==> src/rtl/text_line_buffer.sv <==
// Editable single-line character buffer feeding the text display: accepts
// characters and edit commands, scrolls left when full, commits on ENTER.
module text_line_buffer #(
    parameter int CHARS        = 10,
    parameter int CW           = 6,
    parameter int BLINK_CYCLES = 25_000_000
) (
    input  logic                  clk,
    input  logic                  rst,
    input  logic                  in_valid,
    output logic                  in_ready,
    input  logic [1:0]            in_cmd,
    input  logic [CW-1:0]         in_char,
    output logic [CHARS*CW-1:0]   text_line,
    output logic [CHARS*CW-1:0]   committed_line,
    output logic                  line_done,
    output logic [3:0]            len,
    output logic [3:0]            cursor_pos,
    output logic                  cursor_on,
    output logic                  err
);

    localparam logic [CW-1:0] EMPTY     = {CW{1'b1}};
    localparam int            CNT_W     = (BLINK_CYCLES > 1) ? $clog2(BLINK_CYCLES) : 1;
    localparam logic [1:0]    CMD_CHAR  = 2'b00;
    localparam logic [1:0]    CMD_BKSP  = 2'b01;
    localparam logic [1:0]    CMD_CLEAR = 2'b10;
    localparam logic [1:0]    CMD_ENTER = 2'b11;

    typedef enum logic {
        IDLE   = 1'b0,
        COMMIT = 1'b1
    } state_t;

    state_t                state_reg, state_next;
    logic [3:0]            len_reg, len_next;
    logic [CHARS*CW-1:0]   committed_reg;
    logic                  err_reg;
    logic                  cursor_on_reg;
    logic [CNT_W-1:0]      blink_cnt_reg;

    logic accept;
    logic char_ok;
    logic full;
    logic do_char;
    logic do_bksp;
    logic do_clear;
    logic do_enter;
    logic wipe;

    assign in_ready = (state_reg == IDLE);
    assign accept   = in_valid & in_ready;
    assign char_ok  = (32'(in_char) < 32'd36);
    assign full     = (len_reg == 4'(CHARS));
    assign do_char  = accept && (in_cmd == CMD_CHAR) && char_ok;
    assign do_bksp  = accept && (in_cmd == CMD_BKSP);
    assign do_clear = accept && (in_cmd == CMD_CLEAR);
    assign do_enter = accept && (in_cmd == CMD_ENTER);
    // The COMMIT cycle empties the line exactly like CLEAR does.
    assign wipe     = (state_reg == COMMIT) || do_clear;

    always_ff @(posedge clk) begin
        if (rst) begin
            state_reg <= IDLE;
        end else begin
            state_reg <= state_next;
        end
    end

    always_comb begin
        state_next = state_reg;
        case (state_reg)
            IDLE:    if (do_enter) state_next = COMMIT;
            COMMIT:  state_next = IDLE;
            default: state_next = IDLE;
        endcase
    end

    always_comb begin
        len_next = len_reg;
        if (wipe) begin
            len_next = 4'd0;
        end else if (do_char && !full) begin
            len_next = len_reg + 4'd1;
        end else if (do_bksp && (len_reg != 4'd0)) begin
            len_next = len_reg - 4'd1;
        end
    end

    always_ff @(posedge clk) begin
        if (rst) begin
            len_reg <= 4'd0;
        end else begin
            len_reg <= len_next;
        end
    end

    // Each slot owns its register; the full-line scroll takes its neighbour
    // on the right, and the last slot takes the incoming character.
    generate
        for (genvar gi = 0; gi < CHARS; gi++) begin : g_slot
            logic [CW-1:0] slot_reg, slot_next, shift_src;

            if (gi < CHARS - 1) begin : g_mid
                assign shift_src = text_line[(gi+1)*CW +: CW];
            end else begin : g_last
                assign shift_src = in_char;
            end

            always_comb begin
                slot_next = slot_reg;
                if (wipe) begin
                    slot_next = EMPTY;
                end else if (do_char) begin
                    if (full) begin
                        slot_next = shift_src;
                    end else if (len_reg == 4'(gi)) begin
                        slot_next = in_char;
                    end
                end else if (do_bksp && (len_reg == 4'(gi + 1))) begin
                    slot_next = EMPTY;
                end
            end

            always_ff @(posedge clk) begin
                if (rst) begin
                    slot_reg <= EMPTY;
                end else begin
                    slot_reg <= slot_next;
                end
            end

            assign text_line[gi*CW +: CW] = slot_reg;
        end
    endgenerate

    always_ff @(posedge clk) begin
        if (rst) begin
            committed_reg <= {(CHARS*CW){1'b1}};
            err_reg       <= 1'b0;
        end else begin
            if (do_enter) begin
                committed_reg <= text_line;
            end
            err_reg <= accept && (in_cmd == CMD_CHAR) && !char_ok;
        end
    end

    // Editing keeps the cursor solid; ENTER does not touch the blink phase.
    always_ff @(posedge clk) begin
        if (rst) begin
            blink_cnt_reg <= '0;
            cursor_on_reg <= 1'b1;
        end else if (accept && (in_cmd != CMD_ENTER)) begin
            blink_cnt_reg <= '0;
            cursor_on_reg <= 1'b1;
        end else if (blink_cnt_reg == CNT_W'(BLINK_CYCLES - 1)) begin
            blink_cnt_reg <= '0;
            cursor_on_reg <= ~cursor_on_reg;
        end else begin
            blink_cnt_reg <= blink_cnt_reg + 1'b1;
        end
    end

    assign committed_line = committed_reg;
    assign line_done      = (state_reg == COMMIT);
    assign len            = len_reg;
    assign cursor_pos     = (len_reg >= 4'(CHARS - 1)) ? 4'(CHARS - 1) : len_reg;
    assign cursor_on      = cursor_on_reg;
    assign err            = err_reg;

endmodule

==> config.mk <==
export PLATFORM = ihp-sg13g2
export DESIGN_NAME = text_line_buffer
export DESIGN_NICKNAME = d
export VERILOG_FILES = /design/src/rtl/text_line_buffer.sv
export SDC_FILE = /design/constraint.sdc
export NUM_CORES = 1
export LEC_CHECK = 0
export BUFFER_PORTS_ARGS = -buffer_cell sg13g2_buf_2
export CORE_MARGIN = 22
export CORE_UTILIZATION = 50
export CTS_CLUSTER_DIAMETER = 80
export CTS_CLUSTER_SIZE = 4
export DETAILED_ROUTE_END_ITERATION = 7
export GPL_TIMING_DRIVEN = 0
export PLACE_DENSITY = 0.75
export SYNTH_ARGS = -nofsm -noshare
export SYNTH_HDL_FRONTEND = slang
export SYNTH_SLANG_ARGS = --single-unit
export TNS_END_PERCENT = 1
==> constraint.sdc <==
create_clock -name clk -period 1.6 [get_ports clk]
set_input_delay 0.08 -clock clk [delete_from_list [all_inputs] [get_ports clk]]
set_output_delay 0.08 -clock clk [all_outputs]
set_load 0.01 [all_outputs]
==> results of run 1 <==
## repair_timing
| action | in CTS | in global routing |
|---|---|---|
| setup endpoints to repair | 85 | 89 |
| setup buffers | 0 | 2 |
| resized for setup | 25 | 17 |
| pin swaps | 0 | 4 |
| hold endpoints to repair | 6 | 1 |
| hold buffers | 6 | 1 |
## power by group
group / internal (mW) / switching (mW)
Sequential: 4.71 / 0.00420
Clock: 2.98 / 1.32
Combinational: 0.0957 / 0.183
## cells by family (layout without fill, tap and decap cells)
kind of cell    count (synthesis)  count (layout)
compound gates                105             105
xor+xnor                       25              25
buf+inv                        73             325
flops                         152             152
mux                           105             105
other cells                     1             152
simple gates                  277             277
## metal layers
metal   vias to the layer above  GRT usage (%)
Metal5                        -              0
Metal4                       14         0.0399
Metal3                      184           15.9
Metal2                     2846           23.9
Metal1                     3288              -
## worst register-to-register path, delay by kind of cell (launching register included)
family          cells  stage delay, ns
mux                 1            0.09
buf+inv             8            0.86
flops               1            0.18
simple gates        2            0.17
compound gates      1            0.12
## layout make-up
cell class / count / area share (%)
Clock inverter: 8 / 0.235
Multi-Input combinational cell: 512 / 32.3
Tie cell: 152 / 5.96
Inverter: 16 / 0.471
Timing Repair Buffer: 195 / 10.1
Buffer: 57 / 2.63
Sequential cell: 152 / 40.2
Clock buffer: 49 / 8.13
## path summary, 6_finish.rpt
check                    from                endpoint  slack, ns  cells after the start
min                       rst       committed_line[0]       0.06                      3
min reg2reg  blink_cnt_reg[6]        blink_cnt_reg[6]       0.34                      2
max reg2reg            len[1]  g_slot[5].shift_src[3]       0.07                     12
max                    len[1]  g_slot[5].shift_src[3]       0.07                     12
## through the flow
step | TNS (ns) | setup slack [ns]
floorplan | 0 | 0.350
global placement | 0 | 0.0986
detailed placement | -22.21 | -0.359
CTS | 0 | 0.00532
global route | -0.00149 | -0.00149
finish | 0 | 0.0669
## placed cells by master, fill, tap and decap left out, types with 8 or more instances in the layout
| cell type | n |
|---|---|
| a21o_1 | 43 |
| a21oi_1 | 27 |
| a22oi_1 | 15 |
| and2_1 | 10 |
| buf_1 | 68 |
| buf_16 | 16 |
| buf_2 | 160 |
| buf_4 | 12 |
| buf_8 | 38 |
| dfrbpq_1 | 152 |
| inv_1 | 24 |
| mux2_1 | 105 |
| nand2_1 | 21 |
| nand2b_1 | 8 |
| nand3_1 | 21 |
| nand4_1 | 14 |
| nor2_1 | 42 |
| nor3_1 | 13 |
| o21ai_1 | 18 |
| or2_1 | 115 |
| tiehi | 152 |
| xor2_1 | 18 |
==> metrics.md, run 1 <==
| Metric | Value |
|---|---|
| Yosys cell types | `33` |
| Post-synthesis simple-gate area fraction | `18.2%` |
| Fin crit period | `~1.5 ns` |
| Status | `complete, but fails checks` |
| CTS buffer count | `roughly 50` |
| Reg clk slew, reported paths | `around 0.030 ns` |
| Final setup vio count | `0` |
| Multi-input logic area | `around 6000 µm²` |
| Placed Instances | `roughly 1100` |
| First-pass GRT wire length | `between 40000 and 50000 µm` |
| RePlAce Congestion | `0.556` |
| Die span in x | `approximately 210 µm` |
| Remaining DRCs | `0` |
| Top cell by count, worst path | `buf_2` |
| Synth warn | `1` |
| DR pass1 iterations | `5` |
| Post-route cell area | `18500 µm²` |
| Clock Skew | `0.00731 ns` |
| Main synth FF type | `dfrbpq_1` |
| Cell Area, Synth | `13900 µm²` |
| Max-cap viol count | `0` |
| Critical-path top delay cell | `dfrbpq_1` |
| Initial DRC Count | `372` |
| Core Util, Final | `roughly 67%` |
| Num Clock Sinks | `between 150 and 200` |
| Die ar. | `approximately 45000 µm²` |
| Highest routed layer | `Metal5` |
| Final Hold Vio Count | `0` |
| Max reg flops | `60` |
| FF+latch area | `~7400 µm²` |
| Wire length per cell | `28.3 µm` |
| Dpl hpwl | `about 25000 µm` |
| Max-fanout violation count | `1` |
| Well Taps | `0` |
| Yosys top cell area share | `a little over half` |
| Placed cell area | `16600 µm²` |
| Slew HR | `between 80% and 90%` |
| Top-count cell post-synth | `dfrbpq_1` |
| Via count | `6332` |
| Crit Path Category | `reg2reg` |
| Register bit total from synthesis | `between 150 and 200` |
| Post-synthesis mux area share | `between 10 and 15%` |
| Gr usage total | `around a tenth` |
| Clock Tree Buf Depth | `3` |
| Fill cells | `1337` |
| Metal3 routed WL | `14800 µm` |
| Ports | `143` |
| Worst EP arrival | `roughly 1.8 ns` |
| Hold crit path type | `in2reg` |
| Cells after Synth | `around 740` |
| CTS root buf | `buf_8` |
| Grt total ovfl | `0` |
| Final antenna-violating net count | `0` |
| Fmax | `0.652 GHz` |
| Metal4 routed WL | `1010 µm` |
| Die Height | `approximately 210 µm` |
| Worst skew pair latency | `approximately 0.37 ns` |
| Final Cycle Share | `a little over nine tenths` |
| Diodes inserted | `0` |
| Crit-path max cell delay | `between 0.15 and 0.2 ns` |
| Vias per inst | `between 5 and 6` |
| Failing checks | `max-fanout violations` |
| Largest family of logic cells by synthesized area | `simple AND/OR/NAND/NOR gates` |
| Worst-Margin Slew | `~0.40 ns` |
| # port buffers | `between 100 and 150` |
| CP Data Required Time | `roughly 1.9 ns` |
| Max-slew violation count | `0` |
| Synth area leaders | `dfrbpq_1, mux2_1, or2_1, a21o_1, nor2_1` |
| Final WL | `~32000 µm` |
| Final net count | `1146` |
| H-tree Lvls | `5` |
| Post-synthesis sequential area ratio | `a little over half` |
| Worst-path cell chain | `buf_2 -> buf_4 -> nand2b_1 -> buf_2 -> buf_2 -> nor2_2 -> buf_8 -> buf_4 -> buf_2 -> buf_4 -> a21o_1 -> mux2_1` |
| Share of cells above drive strength 1 | `21.1%` |
| Vias in the first global route | `approximately 6800` |
| Largest net degree at the start of global routing | `17` |
| Hold WS | `0.0633 ns` |
| Core Area | `approximately 28000 µm²` |
| P&R area growth vs syn | `32.7%` |
| Synth cell count leaders | `dfrbpq_1, or2_1, mux2_1, nor2_1` |
| Initial antenna violation count | `0` |
| # rows | `44` |
| Metal2 Wirelength | `between 15000 and 20000 µm` |
| Cell Pwr Density | `502 nW/µm²` |
| Leak | `between 700 and 800 nW` |
| CP Capture Type | `flip-flop` |
| CP startpoint kind | `flip-flop` |
| Synth area leader | `dfrbpq_1` |
| CTS tree | `built` |
| Tot Pwr | `just over 9 mW` |
| Peak supply drop | `7270 µV` |
| Worst path top cell family by delay | `buffers and inverters` |
| Syn avg cell area | `~19 µm²` |
| Compound-cell area share of the yosys netlist | `under 10%` |
| Worst-path fanout max | `8` |
| Non-Filler Instances | `approximately 1100` |
| Initial Util | `50.3%` |
| Xor-xnor portion of the synthesized cell area | `under 10%` |
| Count of buffer and inverter cells on the critical path | `8` |
Power figures use the tool's default switching activity.
==> run 2: changes to the inputs <==
CORE_UTILIZATION = 45   (was 50)
PLACE_DENSITY = 0.68   (was 0.75)
==> run 2 against run 1 <==
Net effect: the run still ends with max-fanout violations unresolved; cell area up 0.13%; clock skew down 0.0016 ns; register-to-register slack about the same; setup slack better by 0.013 ns; total power up 0.18%; die area up 8.7%; final cell count about the same; utilization down 6.1 points; count of clock-buffer cells in the layout unchanged; clock power about the same; hold slack worse by 0.037 ns; maximum frequency up 0.84%.
==> metrics.md, run 2 (synthesized netlist as in run 1, its figures left out) <==
| Metric | Value |
|---|---|
| Via count | `6194 (was 6332)` |
| Initial DRC Count | `320 (was 372)` |
| CTS buffer count | `49 (unchanged)` |
| Post-route cell area | `18500 µm² (about the same)` |
| First-pass GRT wire length | `47900 µm (was 49100 µm)` |
| Gr usage total | `8.94% (was 9.74%)` |
| Fin crit period | `1.52 ns (was 1.53 ns)` |
| Hold WS | `0.0267 ns (was 0.0633 ns)` |
| Most frequent cells in the layout | `buf_2, dfrbpq_1, tiehi, or2_1, mux2_1 (unchanged)` |
| Worst reg2reg setup slack | `0.08 ns (was 0.07 ns)` |
| Most common cell after layout, fill and taps aside | `buf_2 (unchanged)` |
| Status | `complete, but fails checks (unchanged)` |
| # port buffers | `141 (unchanged)` |
| Fmax | `0.658 GHz (was 0.652 GHz)` |
| Placed cell area | `16600 µm² (unchanged)` |
| Failing checks | `max-fanout violations (unchanged)` |
| Initial antenna violation count | `0 (unchanged)` |
| Crit Path Category | `reg2reg (unchanged)` |
| Worst-path fanout max | `8 (unchanged)` |
| Well Taps | `0 (unchanged)` |
| CP startpoint kind | `flip-flop (unchanged)` |
| Multi-input logic area | `5970 µm² (about the same)` |
| Leak | `872 nW (was 702 nW)` |
| Share of cells above drive strength 1 | `21.3% (was 21.1%)` |
| H-tree Lvls | `5 (unchanged)` |
| RePlAce Congestion | `0.543 (was 0.556)` |
| # rows | `46 (was 44)` |
| Die span in x | `220 µm (was 211 µm)` |
| Wire length per cell | `28.7 µm (was 28.3 µm)` |
| Max-fanout violation count | `1 (unchanged)` |
| Hold crit path type | `in2reg (unchanged)` |
| Core Area | `30500 µm² (was 27700 µm²)` |
| Num Clock Sinks | `152 (unchanged)` |
| Worst EP arrival | `1.77 ns (was 1.78 ns)` |
| P&R area growth vs syn | `32.9% (was 32.7%)` |
| Clock Tree Buf Depth | `3 (unchanged)` |
| Metal4 routed WL | `665 µm (was 1010 µm)` |
| Die Height | `220 µm (was 211 µm)` |
| Final setup vio count | `0 (unchanged)` |
| Vias per inst | `5.42 (was 5.55)` |
| Fill cells | `1591 (was 1337)` |
| Metal2 Wirelength | `17000 µm (was 16400 µm)` |
| FF+latch area | `7450 µm² (unchanged)` |
| Diodes inserted | `0 (unchanged)` |
| CP Data Required Time | `1.85 ns (about the same)` |
| Peak supply drop | `5790 µV (was 7270 µV)` |
| Die ar. | `48400 µm² (was 44500 µm²)` |
| Grt total ovfl | `0 (unchanged)` |
| Metal3 routed WL | `15200 µm (was 14800 µm)` |
| CTS tree | `built (unchanged)` |
| Initial Util | `45.7% (was 50.3%)` |
| Highest routed layer | `Metal4 (was Metal5)` |
| Max reg flops | `60 (unchanged)` |
| Clock Skew | `0.00568 ns (was 0.00731 ns)` |
| Reg clk slew, reported paths | `0.03 ns (about the same)` |
| Slew HR | `86.6% (was 84.2%)` |
| DR pass1 iterations | `4 (was 5)` |
| Final net count | `1147 (was 1146)` |
| CTS root buf | `buf_8 (unchanged)` |
| Remaining DRCs | `0 (unchanged)` |
| Final Cycle Share | `95.0% (was 95.8%)` |
| Largest net degree at the start of global routing | `17 (unchanged)` |
| Final WL | `32800 µm (was 32300 µm)` |
| Tot Pwr | `9.31 mW (was 9.29 mW)` |
| Setup ws final | `0.0797 ns (was 0.0669 ns)` |
| Worst skew pair latency | `0.37 ns (about the same)` |
| Max-slew violation count | `0 (unchanged)` |
| Vias in the first global route | `6455 (was 6784)` |
| Dpl hpwl | `25700 µm (was 25400 µm)` |
| Final antenna-violating net count | `0 (unchanged)` |
| DP Worst Slack | `-0.411 ns (was -0.359 ns)` |
| Max-cap viol count | `0 (unchanged)` |
| Ports | `143 (unchanged)` |
| Worst-Margin Slew | `0.336 ns (was 0.397 ns)` |
| Cell Pwr Density | `502 nW/µm² (about the same)` |
| Final Hold Vio Count | `0 (unchanged)` |
| CP Capture Type | `flip-flop (unchanged)` |
-- run 2: changes by cell type in the layout (fill, tap and decap cells not counted), sizes merged --
| cell | delta |
|---|---|
| buf | +1 |
-- run 2: critical path, stage by stage (launching register included) --
cell	delay (ns)
dfrbpq_1	0.18
buf_2	0.11
buf_8	0.10
nand2b_1	0.05
buf_2	0.08
buf_4	0.10
nor2_2	0.10
buf_8	0.10
buf_4	0.12
buf_4	0.12
buf_4	0.12
a21o_1	0.13
mux2_1	0.09
-- run 2: metal layers --
layer	vias to the layer above	global-route usage, %
Metal5	-	0
Metal4	0	0.0918
Metal3	120	14.8
Metal2	2770	21.6
Metal1	3304	-
-- run 2: path summary, 6_finish.rpt --
path                                 to  depth (start not counted)             start
setup / recovery  g_slot[0].slot_reg[3]                         12            len[1]
hold / removal                line_done                          3         in_cmd[1]
setup reg to reg  g_slot[0].slot_reg[3]                         12            len[1]
hold reg to reg        blink_cnt_reg[0]                          2  blink_cnt_reg[0]
-- run 2: stage by stage --
| stage | instances | util [%] | setup TNS (ns) |
|---|---|---|---|
| after global placement | 1030 | 53.4 | 0 |
| after CTS | 1139 | 60.2 | 0 |
| final | 1142 | 60.7 | 0 |
| after floorplan | 889 | - | 0 |
| after global routing | 1142 | 60.7 | -0.00208 |
| after detailed placement | 1075 | 54.5 | -23.08 |
-- run 2: cell type report --
type,instances,share of cell area (%)
sequential,152,40.2
multi-input combinational,512,32.2
timing repair buffer,196,10.2
clock buffer,49,8.12
tie,152,5.95
buffer,57,2.60
inverter,16,0.470
clock inverter,8,0.235
-- run 2: what timing repair did --
| item | in CTS | in global routing |
|---|---|---|
| setup endpoints to repair | 84 | 91 |
| hold buffers | 7 | 0 |
| gates resized for setup | 26 | 19 |
| setup buffers | 0 | 3 |
| hold endpoints to repair | 7 | 0 |
| pin swaps | 1 | 2 |
-- run 2: report_power, final --
part | switching, mW | internal (mW)
clock | 1.33 | 2.98
sequential | 0.00408 | 4.71
combinational | 0.184 | 0.0948
total | 1.52 | 7.79
